This design was run with a modified .lib file in place of the original IHP SG13G2 PDK's. Gate delays, capacitances and power were changed (see the excerpt below), so these are not the results of the original IHP SG13G2. The PDK's .lef, .gds and wire RC files are unchanged.

`src/rtl/drp_resp_pkg.sv`:
```
// drp_resp_pkg -- shared constants for the XADC-style DRP responder.
// Holds register addresses, config reset values, sequencer mode codes,
// the channel-enable bit mapping and the FSM state encodings.
package drp_resp_pkg;

  // Register addresses
  localparam logic [6:0] ADDR_MAX_TEMP   = 7'h20;
  localparam logic [6:0] ADDR_MAX_VCCINT = 7'h21;
  localparam logic [6:0] ADDR_MIN_TEMP   = 7'h24;
  localparam logic [6:0] ADDR_MIN_VCCINT = 7'h25;
  localparam logic [6:0] ADDR_STATUS     = 7'h3F;
  localparam logic [6:0] ADDR_CFG1       = 7'h41;
  localparam logic [6:0] ADDR_SEQ0       = 7'h48;
  localparam logic [6:0] ADDR_SEQ1       = 7'h49;

  // Config reset values
  localparam logic [15:0] CFG0_RST = 16'h9000;
  localparam logic [15:0] CFG1_RST = 16'h2EF0;
  localparam logic [15:0] CFG2_RST = 16'h0400;
  localparam logic [15:0] SEQ0_RST = 16'h4701;
  localparam logic [15:0] SEQ1_RST = 16'h000F;

  // Sequencer mode codes (reg41[15:12])
  localparam logic [3:0] SEQ_SINGLE = 4'h1;
  localparam logic [3:0] SEQ_CONT   = 4'h2;

  // DRP FSM states
  localparam logic DRP_IDLE = 1'b0;
  localparam logic DRP_WAIT = 1'b1;

  // Sequencer FSM states
  localparam logic [1:0] SEQ_HALT = 2'd0;
  localparam logic [1:0] SEQ_CONV = 2'd1;
  localparam logic [1:0] SEQ_NEXT = 2'd2;

  // Reset value of config register 0x40+idx
  function automatic logic [15:0] cfg_reset(input logic [4:0] idx);
    case (idx)
      5'h00:   cfg_reset = CFG0_RST;
      5'h01:   cfg_reset = CFG1_RST;
      5'h02:   cfg_reset = CFG2_RST;
      5'h08:   cfg_reset = SEQ0_RST;
      5'h09:   cfg_reset = SEQ1_RST;
      default: cfg_reset = 16'h0000;
    endcase
  endfunction

  // Map the two sequence-select registers onto a flat 32-channel mask
  function automatic logic [31:0] chan_enable(input logic [15:0] seq0,
                                              input logic [15:0] seq1);
    logic [31:0] m;
    m        = '0;
    m[0]     = seq0[8];
    m[1]     = seq0[9];
    m[2]     = seq0[10];
    m[6]     = seq0[14];
    m[8]     = seq0[0];
    m[31:16] = seq1;
    return m;
  endfunction

  // Lowest set bit index (0 when empty; callers qualify with |m)
  function automatic logic [4:0] lowest_ch(input logic [31:0] m);
    logic [4:0] ch;
    ch = '0;
    for (int i = 31; i >= 0; i--)
      if (m[i]) ch = 5'(i);
    return ch;
  endfunction

  // Enabled channels strictly above cur
  function automatic logic [31:0] above_mask(input logic [31:0] m,
                                             input logic [4:0]  cur);
    logic [31:0] r;
    for (int i = 0; i < 32; i++)
      r[i] = m[i] && (i > int'(cur));
    return r;
  endfunction

endpackage

```
`src/rtl/drp_resp_sequencer.sv`:
```
// drp_resp_sequencer -- conversion pacing, channel selection, EOC/EOS.
// Ports:
//   DCLK, RESET       clock / async active-high reset
//   restart           one-cycle pulse: abort and restart at lowest channel
//   seq_mode[3:0]     reg41[15:12]
//   chan_en[31:0]     enabled-channel mask
//   busy              high during CONV
//   channel[4:0]      current / last converted channel
//   eoc, eos          registered end-of-conversion / end-of-sequence pulses
//   conv_done         combinational: this edge ends a conversion (capture strobe)
module drp_resp_sequencer
  import drp_resp_pkg::*;
#(
  parameter int CONV_CYCLES = 26
) (
  input  logic        DCLK,
  input  logic        RESET,
  input  logic        restart,
  input  logic [3:0]  seq_mode,
  input  logic [31:0] chan_en,
  output logic        busy,
  output logic [4:0]  channel,
  output logic        eoc,
  output logic        eos,
  output logic        conv_done
);

  localparam logic [7:0] CNT_LAST = 8'(CONV_CYCLES - 1);

  logic [1:0]  state;
  logic [7:0]  cnt;
  logic        done;   // single pass finished; hold off until restart
  logic        run, any_en, last;
  logic [31:0] higher;

  assign run       = (seq_mode == SEQ_CONT) || (seq_mode == SEQ_SINGLE);
  assign any_en    = |chan_en;
  assign higher    = above_mask(chan_en, channel);
  assign last      = ~|higher;
  assign busy      = (state == SEQ_CONV);
  // restart wins over a completing conversion, so an aborted one never EOCs
  assign conv_done = (state == SEQ_CONV) && (cnt == CNT_LAST) && !restart;

  always_ff @(posedge DCLK or posedge RESET) begin
    if (RESET) begin
      state   <= SEQ_HALT;
      cnt     <= '0;
      channel <= '0;
      eoc     <= 1'b0;
      eos     <= 1'b0;
      done    <= 1'b0;
    end else begin
      eoc <= conv_done;
      eos <= conv_done && last;
      if (restart) begin
        done <= 1'b0;
        cnt  <= '0;
        if (run && any_en) begin
          channel <= lowest_ch(chan_en);
          state   <= SEQ_CONV;
        end else begin
          state <= SEQ_HALT;
        end
      end else begin
        case (state)
          SEQ_HALT: if (run && any_en && !done) begin
            channel <= lowest_ch(chan_en);
            cnt     <= '0;
            state   <= SEQ_CONV;
          end
          SEQ_CONV: begin
            if (cnt == CNT_LAST) state <= SEQ_NEXT;
            else                 cnt   <= cnt + 8'd1;
          end
          SEQ_NEXT: begin
            cnt <= '0;
            if (!last) begin
              channel <= lowest_ch(higher);
              state   <= SEQ_CONV;
            end else if (seq_mode == SEQ_SINGLE) begin
              state <= SEQ_HALT;
              done  <= 1'b1;
            end else begin
              channel <= lowest_ch(chan_en);
              state   <= SEQ_CONV;
            end
          end
          default: state <= SEQ_HALT;
        endcase
      end
    end
  end

endmodule

```
`src/rtl/drp_adc_responder.sv`:
```
// drp_adc_responder -- XADC stand-in on the DRP: register map, DRP FSM and
// result capture; the channel sequencer lives in drp_resp_sequencer.
// Ports:
//   DCLK, RESET          clock / async active-high reset
//   DADDR, DEN, DWE, DI  DRP request
//   DO, DRDY             DRP response (DO is 0 unless DRDY)
//   BUSY, CHANNEL        conversion status
//   EOC, EOS             end of conversion / sequence pulses
//   SAMPLE_DATA          analog value for CHANNEL, captured on the EOC edge
// Optional: define DRP_RESP_MINMAX_EN to build ch0/ch1 min/max trackers
// at 0x20/0x24 and 0x21/0x25.
module drp_adc_responder
  import drp_resp_pkg::*;
#(
  parameter int RD_LATENCY  = 4,
  parameter int CONV_CYCLES = 26
) (
  input  logic        DCLK,
  input  logic        RESET,
  input  logic [6:0]  DADDR,
  input  logic        DEN,
  input  logic        DWE,
  input  logic [15:0] DI,
  output logic [15:0] DO,
  output logic        DRDY,
  output logic        BUSY,
  output logic [4:0]  CHANNEL,
  output logic        EOC,
  output logic        EOS,
  input  logic [15:0] SAMPLE_DATA
);

  logic        drp_state;
  logic [3:0]  lat_cnt;
  logic [6:0]  addr_q;
  logic        we_q;
  logic [15:0] di_q;
  logic        ovf_sticky;
  logic        restart_q;
  logic [15:0] result [32];
  logic [15:0] cfg    [32];
  logic [15:0] rdata;
  logic [15:0] sample_m;
  logic        fire, wr_cfg, conv_done;

  assign fire     = (drp_state == DRP_WAIT) && (lat_cnt == 4'd0);
  assign wr_cfg   = fire && we_q && (addr_q[6:5] == 2'b10);
  assign sample_m = SAMPLE_DATA & 16'hFFF0;

`ifdef DRP_RESP_MINMAX_EN
  logic [15:0] max_temp, min_temp, max_vcc, min_vcc;

  always_ff @(posedge DCLK or posedge RESET) begin
    if (RESET) begin
      max_temp <= 16'h0000;
      min_temp <= 16'hFFFF;
      max_vcc  <= 16'h0000;
      min_vcc  <= 16'hFFFF;
    end else if (conv_done) begin
      if (CHANNEL == 5'd0) begin
        if (sample_m > max_temp) max_temp <= sample_m;
        if (sample_m < min_temp) min_temp <= sample_m;
      end
      if (CHANNEL == 5'd1) begin
        if (sample_m > max_vcc) max_vcc <= sample_m;
        if (sample_m < min_vcc) min_vcc <= sample_m;
      end
    end
  end
`endif

  // Read mux over the pre-edge register state
  always_comb begin
    rdata = 16'h0000;
    if (!addr_q[6]) begin
      if (!addr_q[5])                rdata = result[addr_q[4:0]];
      else if (addr_q == ADDR_STATUS) rdata = {15'b0, ovf_sticky};
`ifdef DRP_RESP_MINMAX_EN
      else if (addr_q == ADDR_MAX_TEMP)   rdata = max_temp;
      else if (addr_q == ADDR_MAX_VCCINT) rdata = max_vcc;
      else if (addr_q == ADDR_MIN_TEMP)   rdata = min_temp;
      else if (addr_q == ADDR_MIN_VCCINT) rdata = min_vcc;
`endif
    end else if (!addr_q[5]) begin
      rdata = cfg[addr_q[4:0]];
    end
  end

  // DRP FSM, response and sticky overlap flag
  always_ff @(posedge DCLK or posedge RESET) begin
    if (RESET) begin
      drp_state  <= DRP_IDLE;
      lat_cnt    <= '0;
      addr_q     <= '0;
      we_q       <= 1'b0;
      di_q       <= '0;
      DO         <= '0;
      DRDY       <= 1'b0;
      ovf_sticky <= 1'b0;
      restart_q  <= 1'b0;
    end else begin
      DRDY      <= fire;
      DO        <= (fire && !we_q) ? rdata : 16'h0000;
      // registered so the sequencer restarts against the new config
      restart_q <= wr_cfg && ((addr_q == ADDR_CFG1) || (addr_q == ADDR_SEQ0) ||
                              (addr_q == ADDR_SEQ1));
      if (DEN && drp_state == DRP_WAIT)
        ovf_sticky <= 1'b1;
      else if (fire && !we_q && addr_q == ADDR_STATUS)
        ovf_sticky <= 1'b0;
      case (drp_state)
        DRP_IDLE: if (DEN) begin
          addr_q    <= DADDR;
          we_q      <= DWE;
          di_q      <= DI;
          lat_cnt   <= 4'(RD_LATENCY - 1);
          drp_state <= DRP_WAIT;
        end
        default: begin
          if (lat_cnt == 4'd0) drp_state <= DRP_IDLE;
          else                 lat_cnt   <= lat_cnt - 4'd1;
        end
      endcase
    end
  end

  // Register file: config writes from DRP, results from the sequencer
  always_ff @(posedge DCLK or posedge RESET) begin
    if (RESET) begin
      for (int i = 0; i < 32; i++) begin
        cfg[i]    <= cfg_reset(5'(i));
        result[i] <= 16'h0000;
      end
    end else begin
      if (wr_cfg)    cfg[addr_q[4:0]] <= di_q;
      if (conv_done) result[CHANNEL]  <= sample_m;
    end
  end

  drp_resp_sequencer #(.CONV_CYCLES(CONV_CYCLES)) u_seq (
    .DCLK      (DCLK),
    .RESET     (RESET),
    .restart   (restart_q),
    .seq_mode  (cfg[1][15:12]),
    .chan_en   (chan_enable(cfg[8], cfg[9])),
    .busy      (BUSY),
    .channel   (CHANNEL),
    .eoc       (EOC),
    .eos       (EOS),
    .conv_done (conv_done)
  );

endmodule

```
`config.mk`:
```
export PLATFORM = ihp-sg13g2
export DESIGN_NAME = drp_adc_responder
export DESIGN_NICKNAME = d
export VERILOG_FILES = /design/src/rtl/drp_resp_pkg.sv /design/src/rtl/drp_resp_sequencer.sv /design/src/rtl/drp_adc_responder.sv
export SDC_FILE = /design/constraint.sdc
export NUM_CORES = 2
export LEC_CHECK = 0
export BUFFER_PORTS_ARGS = -buffer_cell sg13g2_buf_1
export CORE_MARGIN = 24
export CORE_UTILIZATION = 35
export CTS_CLUSTER_DIAMETER = 200
export CTS_CLUSTER_SIZE = 7
export DETAILED_ROUTE_END_ITERATION = 12
export LIB_FILES = /design/modified/sg13g2_stdcell_typ_1p20V_25C.lib
export MAX_ROUTING_LAYER = Metal4
export SKIP_LAST_GASP = 1
export SLEW_MARGIN = 30
export SYNTH_ARGS = -nofsm -noshare
export SYNTH_HDL_FRONTEND = slang
export SYNTH_HIERARCHICAL = 1
export SYNTH_SLANG_ARGS = --single-unit
```
`constraint.sdc`:
```
create_clock -name DCLK -period 19.5 [get_ports DCLK]
set_input_delay 0.975 -clock DCLK [delete_from_list [all_inputs] [get_ports DCLK]]
set_output_delay 0.975 -clock DCLK [all_outputs]
set_load 0.01 [all_outputs]
```
`ihp-sg13g2_excerpts/config.mk`:
```
# Excerpt of ihp-sg13g2/config.mk
# The design's config.mk overrides what is set with ?=.
export DONT_USE_CELLS += \
sg13g2_lgcp_1 \
sg13g2_sighold \
sg13g2_slgcp_1 \
sg13g2_dfrbp_2
export IO_PLACER_V ?= Metal2
export IO_PLACER_H ?= Metal3
export MIN_ROUTING_LAYER    ?= Metal2
export MAX_ROUTING_LAYER    ?= Metal5
```
`ihp-sg13g2_excerpts/tech.lef`:
```
# Excerpt of ihp-sg13g2/lef/sg13g2_tech.lef
LAYER Metal2
  TYPE ROUTING ;
  DIRECTION VERTICAL ;
  PITCH 0.48 ;
  WIDTH 0.20 ;
END Metal2
LAYER Metal3
  TYPE ROUTING ;
  DIRECTION HORIZONTAL ;
  PITCH 0.42 ;
  WIDTH 0.20 ;
END Metal3
LAYER Metal4
  TYPE ROUTING ;
  DIRECTION VERTICAL ;
  PITCH 0.48 ;
  WIDTH 0.20 ;
END Metal4
LAYER Metal5
  TYPE ROUTING ;
  DIRECTION HORIZONTAL ;
  PITCH 0.42 ;
  WIDTH 0.20 ;
END Metal5
# Excerpt of ihp-sg13g2/lef/sg13g2_stdcell.lef
SITE CoreSite
  CLASS CORE ;
  SIZE 0.48 BY 3.78 ;
END CoreSite
```
`ihp-sg13g2_excerpts/setRC.tcl`:
```
# Excerpt of ihp-sg13g2/setRC.tcl
# Resistance in kohm and capacitance in pF, per um of wire. Final timing uses extracted values instead.
set_layer_rc -layer Metal2 -resistance 2.53519E-03 -capacitance 1.69121E-04
set_layer_rc -layer Metal3 -resistance 1.54329E-03 -capacitance 1.82832E-04
set_layer_rc -layer Metal4 -resistance 6.31424E-04 -capacitance 1.66454E-04
set_layer_rc -layer Metal5 -resistance 6.84051E-04 -capacitance 8.57431E-05
set_wire_rc -signal -resistance 2.07259E-03 -capacitance 1.73072E-04
set_wire_rc -clock -resistance 2.48603E-03 -capacitance 1.44812E-04
```
`ihp-sg13g2_excerpts/modified/cells.lib`:
```
/* modified .lib (not the original values) */
/* Excerpt of the modified library that the flow read. It holds, for a selection of cell families,
   the type with the most instances after synthesis. It also covers part of the worst setup path
   after layout. Some of that path's arcs have their delay table, with only the index points near
   the path's slews and loads. Where several tables fit an arc's edges, the slowest sets its delay;
   tables that set no delay on this path are left out. The other tables are samples, cut to their
   first index points. Other cells, attributes and tables are omitted. */
/* /design/modified/sg13g2_stdcell_typ_1p20V_25C.lib (modified) */
library (sg13g2_stdcell_typ_1p20V_25C) {
  delay_model : table_lookup;
  capacitive_load_unit (1,pf);
  leakage_power_unit : "1pW";
  time_unit : "1ns";
  voltage_unit : "1V";
  nom_voltage : 1.2;
  power_lut_template (POWER_7x7ds1) {
    variable_1 : input_transition_time;
    variable_2 : total_output_net_capacitance;
  }
  lu_table_template (TIMING_DELAY_7x7ds1) {
    variable_1 : input_net_transition;
    variable_2 : total_output_net_capacitance;
  }
  power_lut_template (passive_POWER_7x1ds1) {
    variable_1 : input_transition_time;
  }
  cell (sg13g2_a21oi_1) {
    area : 9.072;
    cell_leakage_power : 277.034;
    pin (Y) {
      direction : "output";
      function : "!((A1*A2)+B1)";
      timing () {
        related_pin : "A1";
        timing_sense : negative_unate;
        timing_type : combinational;
        cell_rise (TIMING_DELAY_7x7ds1) {
          index_1 ("0.0186, 0.0966");
          index_2 ("0.001, 0.0234");
          values ( \
            "0.0652052, 0.248397", \
            "0.10098, 0.293515" \
          );
        }
      }
    }
    pin (A1) {
      direction : "input";
      capacitance : 0.00352629;
      rise_capacitance : 0.00349353;
      fall_capacitance : 0.00355905;
    }
    pin (A2) {
      direction : "input";
      capacitance : 0.0035679;
      rise_capacitance : 0.00362211;
      fall_capacitance : 0.0035137;
    }
    pin (B1) {
      direction : "input";
      capacitance : 0.0033676;
      rise_capacitance : 0.0034501;
      fall_capacitance : 0.00328511;
    }
  }
  cell (sg13g2_and2_1) {
    area : 9.072;
    cell_leakage_power : 316.503;
    pin (X) {
      direction : "output";
      function : "(A*B)";
      timing () {
        related_pin : "A";
        timing_sense : positive_unate;
        timing_type : combinational;
        cell_rise (TIMING_DELAY_7x7ds1) {
          index_1 ("0.0186, 0.0966, 0.174");
          index_2 ("0.001, 0.0234, 0.039");
          values ( \
            "0.0755791, 0.153993, 0.203815", \
            "0.112275, 0.191799, 0.241534", \
            "0.136357, 0.216822, 0.266815" \
          );
        }
      }
    }
    pin (A) {
      direction : "input";
      capacitance : 0.00203405;
      rise_capacitance : 0.0020355;
      fall_capacitance : 0.00203259;
    }
    pin (B) {
      direction : "input";
      capacitance : 0.0020289;
      rise_capacitance : 0.0020716;
      fall_capacitance : 0.00198619;
    }
  }
  cell (sg13g2_buf_1) {
    area : 7.2576;
    cell_leakage_power : 190.848;
    pin (X) {
      direction : "output";
      function : "A";
      timing () {
        related_pin : "A";
        timing_sense : positive_unate;
        timing_type : combinational;
        cell_rise (TIMING_DELAY_7x7ds1) {
          index_1 ("0.6408, 1.263");
          index_2 ("0.0648, 0.108");
          values ( \
            "0.276364, 0.367249", \
            "0.326156, 0.417164" \
          );
        }
      }
      internal_power () {
        related_pin : "A";
        rise_power (POWER_7x7ds1) {
          index_1 ("0.0186, 0.0966");
          index_2 ("0.001, 0.0234");
          values ( \
            "0.0100574, 0.010779", \
            "0.00957977, 0.0101712" \
          );
        }
      }
    }
    pin (A) {
      direction : "input";
      capacitance : 0.00235393;
      rise_capacitance : 0.00238444;
      fall_capacitance : 0.00232341;
    }
  }
  cell (sg13g2_dfrbpq_1) {
    area : 48.9888;
    cell_leakage_power : 878.088;
    pin (Q) {
      direction : "output";
      function : "IQ";
      timing () {
        related_pin : "CLK";
        timing_sense : non_unate;
        timing_type : rising_edge;
        cell_rise (TIMING_DELAY_7x7ds1) {
          index_1 ("0.0186, 0.0966");
          index_2 ("0.001, 0.0234");
          values ( \
            "0.212584, 0.301316", \
            "0.263681, 0.353195" \
          );
        }
      }
    }
    pin (CLK) {
      direction : "input";
      capacitance : 0.00232653;
      rise_capacitance : 0.00249425;
      fall_capacitance : 0.00213085;
      internal_power () {
        rise_power (passive_POWER_7x1ds1) {
          index_1 ("0.0186, 0.0966");
          values ( \
            "0.0110468, 0.0106605" \
          );
        }
      }
    }
    pin (D) {
      direction : "input";
      capacitance : 0.00119248;
      rise_capacitance : 0.00118401;
      fall_capacitance : 0.00120096;
    }
    pin (RESET_B) {
      direction : "input";
      capacitance : 0.00427279;
      rise_capacitance : 0.00428114;
      fall_capacitance : 0.00426584;
    }
    ff (IQ,IQN) {
      clear : "RESET_B'";
      clocked_on : "CLK";
      next_state : "D";
    }
  }
  cell (sg13g2_inv_1) {
    area : 5.4432;
    cell_leakage_power : 157.508;
    pin (Y) {
      direction : "output";
      function : "!(A)";
      timing () {
        related_pin : "A";
        timing_sense : negative_unate;
        timing_type : combinational;
        cell_fall (TIMING_DELAY_7x7ds1) {
          index_1 ("0.0186, 0.0966");
          index_2 ("0.001, 0.0234");
          values ( \
            "0.0238606, 0.0865778", \
            "0.047621, 0.14142" \
          );
        }
      }
    }
    pin (A) {
      direction : "input";
      capacitance : 0.00263805;
      rise_capacitance : 0.00268566;
      fall_capacitance : 0.00259045;
    }
  }
  cell (sg13g2_mux2_1) {
    area : 18.144;
    cell_leakage_power : 376.899;
    pin (X) {
      direction : "output";
      function : "(!S*A0)+(S*A1)";
      timing () {
        related_pin : "S";
        timing_sense : negative_unate;
        timing_type : combinational;
        when : "(A0 * !A1)";
        cell_fall (TIMING_DELAY_7x7ds1) {
          index_1 ("0.174, 0.3294");
          index_2 ("0.001, 0.0234");
          values ( \
            "0.214525, 0.28766", \
            "0.248398, 0.321637" \
          );
        }
      }
      internal_power () {
        related_pin : "S";
        rise_power (POWER_7x7ds1) {
          index_1 ("0.0186, 0.0966");
          index_2 ("0.001, 0.0234");
          values ( \
            "0.0108014, 0.0112543", \
            "0.0106927, 0.0111226" \
          );
        }
      }
    }
    pin (A0) {
      direction : "input";
      capacitance : 0.00305861;
      rise_capacitance : 0.00310531;
      fall_capacitance : 0.00301189;
    }
    pin (A1) {
      direction : "input";
      capacitance : 0.00317307;
      rise_capacitance : 0.00321959;
      fall_capacitance : 0.00312655;
    }
    pin (S) {
      direction : "input";
      capacitance : 0.00555534;
      rise_capacitance : 0.00560625;
      fall_capacitance : 0.00550443;
    }
  }
  cell (sg13g2_nand2_1) {
    area : 7.2576;
    cell_leakage_power : 133.243;
    pin (Y) {
      direction : "output";
      function : "!(A*B)";
    }
    pin (A) {
      direction : "input";
      capacitance : 0.0031168;
      rise_capacitance : 0.00316185;
      fall_capacitance : 0.00307176;
    }
    pin (B) {
      direction : "input";
      capacitance : 0.00321637;
      rise_capacitance : 0.00334371;
      fall_capacitance : 0.00308902;
    }
  }
  cell (sg13g2_nand3b_1) {
    area : 12.7008;
    pin (Y) {
      direction : "output";
      function : "!(!A_N*B*C)";
      timing () {
        related_pin : "B";
        timing_sense : negative_unate;
        timing_type : combinational;
        cell_fall (TIMING_DELAY_7x7ds1) {
          index_1 ("0.174, 0.3294, 0.6408, 1.263");
          index_2 ("0.039, 0.0648, 0.108, 0.18");
          values ( \
            "0.465375, 0.670002, 1.0111, 1.57828", \
            "0.54579, 0.756343, 1.09908, 1.66709", \
            "0.681871, 0.9145, 1.27304, 1.84606", \
            "0.894449, 1.17288, 1.5774, 2.18823" \
          );
        }
      }
    }
    pin (A_N) {
      direction : "input";
      capacitance : 0.00240036;
      rise_capacitance : 0.00243272;
      fall_capacitance : 0.002368;
    }
    pin (B) {
      direction : "input";
      capacitance : 0.00321094;
      rise_capacitance : 0.00332509;
      fall_capacitance : 0.00309677;
    }
    pin (C) {
      direction : "input";
      capacitance : 0.00322903;
      rise_capacitance : 0.00336004;
      fall_capacitance : 0.00309801;
    }
  }
  cell (sg13g2_nor2_1) {
    area : 7.2576;
    cell_leakage_power : 145.945;
    pin (Y) {
      direction : "output";
      function : "!(A+B)";
    }
    pin (A) {
      direction : "input";
      capacitance : 0.0026758;
      rise_capacitance : 0.00265072;
      fall_capacitance : 0.00270088;
    }
    pin (B) {
      direction : "input";
      capacitance : 0.00256877;
      rise_capacitance : 0.00263364;
      fall_capacitance : 0.0025039;
    }
  }
  cell (sg13g2_nor4_1) {
    area : 10.8864;
    pin (Y) {
      direction : "output";
      function : "!(A+B+C+D)";
      timing () {
        related_pin : "B";
        timing_sense : negative_unate;
        timing_type : combinational;
        cell_rise (TIMING_DELAY_7x7ds1) {
          index_1 ("0.0186, 0.0966");
          index_2 ("0.001, 0.0234");
          values ( \
            "0.117631, 0.400485", \
            "0.144197, 0.428353" \
          );
        }
      }
    }
    pin (A) {
      direction : "input";
      capacitance : 0.00262834;
      rise_capacitance : 0.00259811;
      fall_capacitance : 0.00265856;
    }
    pin (B) {
      direction : "input";
      capacitance : 0.00264264;
      rise_capacitance : 0.00263461;
      fall_capacitance : 0.00265067;
    }
    pin (C) {
      direction : "input";
      capacitance : 0.00261565;
      rise_capacitance : 0.00262783;
      fall_capacitance : 0.00260346;
    }
    pin (D) {
      direction : "input";
      capacitance : 0.00249268;
      rise_capacitance : 0.00257352;
      fall_capacitance : 0.00241184;
    }
  }
  cell (sg13g2_o21ai_1) {
    area : 9.072;
    cell_leakage_power : 238.083;
    pin (Y) {
      direction : "output";
      function : "!((A1+A2)*B1)";
      timing () {
        related_pin : "A1";
        timing_sense : negative_unate;
        timing_type : combinational;
        cell_rise (TIMING_DELAY_7x7ds1) {
          index_1 ("0.0186, 0.0966, 0.174");
          index_2 ("0.001, 0.0234");
          values ( \
            "0.0608258, 0.203501", \
            "0.086767, 0.232989", \
            "0.103634, 0.258226" \
          );
        }
      }
    }
    pin (A1) {
      direction : "input";
      capacitance : 0.00266352;
      rise_capacitance : 0.0027367;
      fall_capacitance : 0.00259035;
    }
    pin (A2) {
      direction : "input";
      capacitance : 0.00263907;
      rise_capacitance : 0.00278676;
      fall_capacitance : 0.00249139;
    }
    pin (B1) {
      direction : "input";
      capacitance : 0.00253561;
      rise_capacitance : 0.0026067;
      fall_capacitance : 0.00246452;
    }
  }
  cell (sg13g2_or2_1) {
    area : 9.072;
    cell_leakage_power : 202.215;
    pin (X) {
      direction : "output";
      function : "(A+B)";
      timing () {
        related_pin : "A";
        timing_sense : positive_unate;
        timing_type : combinational;
        cell_rise (TIMING_DELAY_7x7ds1) {
          index_1 ("0.0186, 0.0966, 0.174");
          index_2 ("0.001, 0.0234");
          values ( \
            "0.074404, 0.16149", \
            "0.12346, 0.211237", \
            "0.155096, 0.24402" \
          );
        }
      }
    }
    pin (A) {
      direction : "input";
      capacitance : 0.00264156;
      rise_capacitance : 0.00263145;
      fall_capacitance : 0.00265166;
    }
    pin (B) {
      direction : "input";
      capacitance : 0.00245792;
      rise_capacitance : 0.00251339;
      fall_capacitance : 0.00240244;
    }
  }
  cell (sg13g2_tielo) {
    area : 7.2576;
    cell_leakage_power : 70.5746;
    pin (L_LO) {
      direction : "output";
      function : "0";
    }
  }
  cell (sg13g2_xnor2_1) {
    area : 14.5152;
    cell_leakage_power : 266.831;
    pin (Y) {
      direction : "output";
      function : "!(A^B)";
      timing () {
        related_pin : "A";
        timing_sense : non_unate;
        timing_type : combinational;
        cell_rise (TIMING_DELAY_7x7ds1) {
          index_1 ("0.0186, 0.0966, 0.174");
          index_2 ("0.001, 0.0234, 0.039");
          values ( \
            "0.0549401, 0.188279, 0.27911", \
            "0.0827572, 0.220769, 0.311968", \
            "0.100038, 0.248831, 0.340817" \
          );
        }
      }
    }
    pin (A) {
      direction : "input";
      capacitance : 0.0059591;
      rise_capacitance : 0.00599428;
      fall_capacitance : 0.00592392;
    }
    pin (B) {
      direction : "input";
      capacitance : 0.00539361;
      rise_capacitance : 0.00541619;
      fall_capacitance : 0.00537103;
    }
  }
}
```
# results with the modified .lib
; Word level (Yosys, flattened, before mapping)
; Cells that the tools add are included.
[totals]
input_bits = 43
output_inout_bits = 25
regBits = 1090
[classes]
reduce_logical = 57
n_bitwise = 3
eq_ne = 17
magnitude_cmp = 24
addsub = 2
muxes = 87
[ops]
columns = op, count
row1 = $bwmux 512, 2
row2 = $mux 5, 46
row3 = $bmux 16 s5, 2
row4 = $demux 16 s5, 2
row5 = $mux 16, 10
row6 = $gt 5x5->1 const A, 16
row7 = $logic_and 1x1->1, 34
row8 = $mux 8, 3
row9 = $pmux 8 s3, 1
row10 = $eq 7x7->1 const B, 3
row11 = $reduce_or 21->1, 1
row12 = $reduce_or 20->1, 1
row13 = $ge 6x6->1 const B, 2
row14 = $lt 6x1->1 const B, 2
row15 = $mux 1, 12
row16 = $mux 4, 3
row17 = $not 5->6, 2
row18 = $pmux 5 s2, 1
row19 = $add 8x1->8 const B, 1
row20 = $eq 8x5->1 const B, 1
row21 = $mux 2, 4
row22 = $reduce_bool 2->1, 4
row23 = $eq 7x6->1 const B, 1
row24 = $pmux 2 s3, 1
row25 = other kinds (25), 35

; Depth between registers and ports, before layout
[logic_depth]
word_depth = 25
mapped_depth = 12
mapped_depth_nobuf = 9

; Hierarchy
; The synthesis kept the hierarchy.
[by_module_without_submodules]
columns = mod, area_per_inst_um2, instances, cells_per_inst, seq_area_each_um2
row1 = drp_adc_responder, 78595.2, 1, 2804, 46245.4
row2 = drp_resp_sequencer, 4103.8, 1, 357, 881.8

; Least setup slack after synthesis
; Ideal clock, no wire load.
[synth_timing]
kind = register -> register
from = reg u_seq.channel[1]
to = reg u_seq.channel[0]
n_path_buf = 3
t_required_ns = 19.324
path_slack_ns = 17.572
path_stages_with_launch = 11
arrival_ns = 1.752
period_less_slack_ns = 1.928
setup_time_ns = 0.176
path_cell_list = dfrbpq_1 > buf_8 > buf_2 > nand4_1 > a21o_1 > nor4_2 > nand3_1 > o21ai_1 > buf_4 > or4_1 > nand3_1
[synth_via]
elab_chain_cells = 25
elab_cells_between_ends = 66
[synth_lines]
columns = item, line
row1 = "start, declared", drp_resp_sequencer.sv:22  ; output logic [4:0] channel,
row2 = "start signal, assigned", drp_resp_sequencer.sv:59  ; channel <= lowest_ch(chan_en);
row3 = "start signal, assigned", drp_resp_sequencer.sv:67  ; channel <= lowest_ch(chan_en);
row4 = "start signal, assigned", drp_resp_sequencer.sv:78  ; channel <= lowest_ch(higher);
row5 = $gt 5x5->1, drp_resp_pkg.sv:76  ; r[i] = m[i] && (i > int'(cur));
row6 = $logic_and 1x1->1, drp_resp_pkg.sv:76
row7 = $mux 5 (20 in series), drp_resp_pkg.sv:67  ; if (m[i]) ch = 5'(i);
row8 = $mux 5, drp_resp_sequencer.sv:77  ; if (!last) begin
row9 = $pmux 5 s2, drp_resp_sequencer.sv:65  ; case (state)
row10 = $mux 5, drp_resp_sequencer.sv:55  ; if (restart) begin
; Several ways; a longest one is shown, not always the timed one.
; A chain may end at the register's enable or synchronous reset.

; Worst setup path in the final report
[layout_timing]
from = reg u_seq.cnt[3]
to = reg result[471] (netlist name)
[layout_via]
elab_chain_cells = 3
[layout_lines]
columns = item, line
row1 = "start, declared", drp_resp_sequencer.sv:31  ; logic [7:0] cnt;
row2 = "start signal, assigned", drp_resp_sequencer.sv:73  ; else cnt <= cnt + 8'd1;
row3 = $eq 8x5->1, drp_resp_sequencer.sv:42  ; assign conv_done = (state == SEQ_CONV) && (cnt == CNT_LAST) && !restart;
row4 = $logic_and 1x1->1 (2 in series), drp_resp_sequencer.sv:42
row5 = via conv_done, drp_adc_responder.sv:44  ; logic fire, wr_cfg, conv_done;
row6 = "end signal, assigned by index", drp_adc_responder.sv:136  ; if (conv_done) result[CHANNEL] <= sample_m;
row7 = "end, declared", drp_adc_responder.sv:40  ; logic [15:0] result [32];
; The timed path passes the listed nets, and every way through them passes these cells.

; The excerpt's cells in the synthesized netlist
[synth_cell_usage]
columns = lib_cell, count, total_area_um2
row1 = dfrbpq_1, 962, 47127.2
row2 = mux2_1, 919, 16674.3
row3 = buf_1, 194, 1408.0
row4 = nand2_1, 114, 827.4
row5 = o21ai_1, 105, 952.6
row6 = nor2_1, 97, 704.0
row7 = inv_1, 60, 326.6
row8 = a21oi_1, 43, 390.1
row9 = or2_1, 20, 181.4
row10 = and2_1, 18, 163.3
row11 = nor4_1, 16, 174.2
row12 = nand3b_1, 5, 63.5
row13 = xnor2_1, 2, 29.0
row14 = tielo, 1, 7.3
row15 = types not in the excerpt (24), 605, 13670.2
row16 = all cells, 3161, 82699.1

; Slew, load and delay along the final worst setup path
; Loads are pin plus wire capacitance. Wire resistance can move a delay away from a plain table lookup.
[layout_launch]
kind = register -> register
launch_clock_arrival_ns = 0.3018
[layout_path_arcs]
columns = lib_cell, pins, edges, wire_delay_in_ns, input_transition_ns, load_cap_pF, arc_delay_ns
row1 = dfrbpq_1, CLK->Q, rise->rise, 0.0000, 0.0174, 0.0085, 0.2412
row2 = inv_1, A->Y, rise->fall, 0.0001, 0.0601, 0.0185, 0.0982
row3 = nor4_1, B->Y, fall->rise, 0.0002, 0.0848, 0.0046, 0.1856
row4 = nand2_1, A->Y, rise->fall, 0.0000, 0.1485, 0.0211, 0.2322
row5 = nor2_1, B->Y, fall->rise, 0.0002, 0.2011, 0.0401, 0.3661
row6 = nand3b_1, B->Y, rise->fall, 0.0019, 0.3678, 0.0678, 0.7974
row7 = nor4_1, D->Y, fall->rise, 0.0014, 0.7685, 0.0430, 0.8908
row8 = buf_1, A->X, rise->rise, 0.0002, 0.8801, 0.0881, 0.3420
row9 = mux2_1, S->X, rise->fall, 0.0047, 0.2763, 0.0037, 0.2456
[layout_capture]
arrival_ns = 3.7098
t_required_ns = 19.6340
path_slack_ns = 15.9242

# results with the modified .lib
==> impl_metrics.py <==
metrics = {
    "finish": {
        "antenna_cells": 0,
        "final_net_count": 3693,
        "final_util_pct": 39.97,
        "area_delta_synth_final_pct": 12.71,
        "share_of_layout_cells_above_drive_strength_1_pct": 5.876,
    },
    "critical_path": {
        "ordered_cell_list_for_the_critical_path": "inv_1 > nor4_1 > nand2_1 > nor2_1 > nand3b_1 > nor4_1 > buf_1 > mux2_1",
        "critPathSlowestCell": "nor4_1",
        "worst_ep_required_time_ns": 19.63,
        "cp_common_cell": "nor4_1",
        "critPathMaxStageDelay_ns": 0.89,
        "crit_path_start_kind": "flop",
        "critPathCaptureType": "flop",
        "arr_time_crit_path_ns": 3.71,
        "setup.worst_path.class": "reg2reg",
        "crit_path_max_fanout": 8,
    },
    "cts": {
        "cts.repair_timing.setup_buffer_count": 0,
        "number_of_h_tree_levels": 5,
        "clock_latency_ns": 0.31,
        "cts_tree": "built",
        "cts-buffers-inserted": 187,
        "tritoncts_num_sinks": 962,
        "cts.path.max_buffers": 4,
        "cts_resized": 0,
        "cts-root-buf": "buf_16",
        "hold_buffers_post_cts": 0,
        "clkSlewWorstSetupHoldPaths_ns": 0.02,
    },
    "floorplan": {
        "floorplan.tapcells": 0,
        "floorplan.die_area_um2": 285300,
        "die-height_um": 534.1,
        "floorplan.initialDensity_pct": 35.46,
        "die-width_um": 534.1,
        "core_footprint_um2": 233200,
        "num_io_pins": 68,
        "rows": 127,
    },
    "run_status": {
        "run_status": "finished with violations",
        "violations": "max-fanout violations",
    },
    "grt": {
        "global_route.usage.total_pct": 10.28,
        "grt_max_degree": 17,
        "antenna_violations_before_repair": 3,
        "grt_overflow_total": 0,
        "via_count_of_the_first_global_routing_pass": 30110,
        "global_route_wire_length_before_repair_um": 246700,
    },
    "routing": {
        "detail_route.wirelength_um": 168200,
        "drt-vias-per-instance": 7.463,
        "dr.first_iter.drc_count": 1231,
        "post_drt_wl_per_cell_um": 45.96,
        "drc": 0,
        "drt_pass1_iterations": 5,
        "vias": 27310,
        "antenna_violating_nets_post_route": 0,
    },
    "placement": {
        "place_worst_setup_slack_ns": 15.96,
        "hpwl_after_detailed_placement_um": 125000,
        "finalWeightedCongestion": 0.5798,
        "placement.io_buffers": 63,
    },
    "timing": {
        "fin_worst_skew_ns": 0.01659,
        "worst_slew_pin_slew_ns": 1.246,
        "setup_viol": 0,
        "slew-limit-headroom_pct": 50.31,
        "post-route-worst-setup-slack_ns": 15.92,
        "finalMaxSlewViolations": 0,
        "setup_tns_ns": 0,
        "final.period_utilization_pct": 18.34,
        "hold_violations": 0,
        "period_minus_slack_ns": 3.576,
        "fanout_violations": 1,
        "rsz0062_at_grt": "no",
        "achievable_clock_frequency_ghz": 0.2797,
    },
    "synth": {
        "yosysWarnings": 4,
        "synth_cells": 3161,
        "ys_seq_elements": 962,
        "synth_seq_area_share_pct": 56.99,
        "syn-mean-instance-area_um2": 26.16,
        "syn-cell-area_um2": 82700,
        "yosys_most_used_dff": "dfrbpq_1",
        "synthDistinctLibCells": 38,
    },
    "power": {
        "pwr_density_cell_nw_per_um2": 86.08,
        "leakagePower_nw": 12090,
        "vdd.ir_drop.worst_mv": 1.843,
    },
    "run": {
        "maxCapViolCount": 0,
    },
    "min_path": {
        "hold_path.class": "reg2reg",
    },
}
[worst max-delay path, delay by kind of cell, from the launching register on]
family                 cells  cell delay, ns
and+or+nand+nor            5            2.48
buffers and inverters      2            0.44
muxes                      1            0.25
DFF                        1            0.24
[synthesized netlist by cell type, types with 24 or more instances]
cell type  number  area, µm²
inv_1          60      326.6
nand2b_1       32      290.3
buf_2          94      852.8
nand2_1       114      827.4
buf_1         194       1408
nor3_1         24      217.7
a221oi_1       27      391.9
mux2_1        919      16670
mux4_1        253       9640
a21oi_1        43      390.1
a22oi_1        34      368.9
o21ai_1       105      952.6
buf_4          31      450.0
nor2_1         97      704.0
dfrbpq_1      962      47130
[kinds of logic (layout without fill, tap and decap cells)]
| family | count (synthesis) | in the layout | synth area share, % |
|---|---|---|---|
| multiplexers | 1172 | 1172 | 31.82 |
| AO/OA/AOI/OAI | 225 | 225 | 2.789 |
| AND/OR/NAND/NOR | 407 | 407 | 4.311 |
| XOR/XNOR | 2 | 2 | 0.03510 |
| flip-flops | 962 | 962 | 56.99 |
| buffers and inverters | 392 | 831 | 4.050 |
| other | 1 | 60 | 0.008776 |
[cells in the final DEF, fill, tap and decap left out, drive strengths merged]
cell type / instances
a221oi: 27
nor4: 22
mux4: 253
or4: 6
or2: 21
mux2: 919
a22oi: 34
nor2: 102
and2: 18
nand2b: 33
nand3b: 5
nor3: 26
a21oi: 43
nor2b: 20
dfrbpq: 962
a21o: 16
xnor2: 2
inv: 62
buf: 769
o21ai: 105
or3: 4
and3: 2
nand2: 114
nand3: 20
tielo: 60
and4: 5
nand4: 9
[worst paths after layout]
kind / endpoint / from / slack [ns] / cells after the start
setup reg to reg: result[471] / u_seq/cnt[3] / 15.92 / 8
hold / removal: cfg[368] / cfg[368] / 0.36 / 2
setup / recovery: result[471] / u_seq/cnt[3] / 15.92 / 8
max in group asynchronous: result[119] / RESET / 16.95 / 10
min in group asynchronous: u_seq/eos / RESET / 1.01 / 2
hold reg to reg: cfg[368] / cfg[368] / 0.36 / 2
[cell type report]
| type | count | area (µm²) |
|---|---|---|
| clock buffers | 197 | 8936 |
| clock inverters | 1 | 10.89 |
| fillers | 13220 | 140000 |
| inverters | 61 | 333.9 |
| multi-input cells | 1806 | 32220 |
| flip-flops and latches | 962 | 47130 |
| tie cells | 60 | 435.5 |
| repair buffers | 572 | 4151 |
[power breakdown]
group / switching, mW / total [mW] / internal (mW)
combinational: 0.647 / 1.62 / 0.973
sequential: 0.124 / 3.17 / 3.05
clock: 0.635 / 3.23 / 2.59
total: 1.41 / 8.02 / 6.61
[per-layer routing]
layer	vias up	wire length (µm)	GRT usage, %
Metal5	-	0	-
Metal2	13350	83990	17.08
Metal3	412	80800	12.97
Metal4	0	3398	0.1639
Metal1	13540	-	-
[flip-flops by register name (all words and copies together), names as in the netlist, 2 cells and up]
signal and count:
cfg 512, result 384, DO 16, di_q 16
u_seq/cnt 8, addr_q 7, u_seq/channel 5, lat_cnt 4
u_seq/state 2
[per-stage QoR]
step / instances / instance area [µm²] / hold WS (ns) / power, mW
after floorplan: 3220 / 83130 / 0.3362 / 4.585
after global placement: 3461 / 84260 / 0.3539 / 4.790
after detailed placement: 3461 / 84260 / 0.3535 / 4.799
after CTS: 3659 / 93210 / 0.3624 / 8.015
after global routing: 3659 / 93210 / 0.3725 / 8.201
final: 3659 / 93210 / 0.3626 / 8.024
Note: power is estimated with default switching activity, not from simulation.
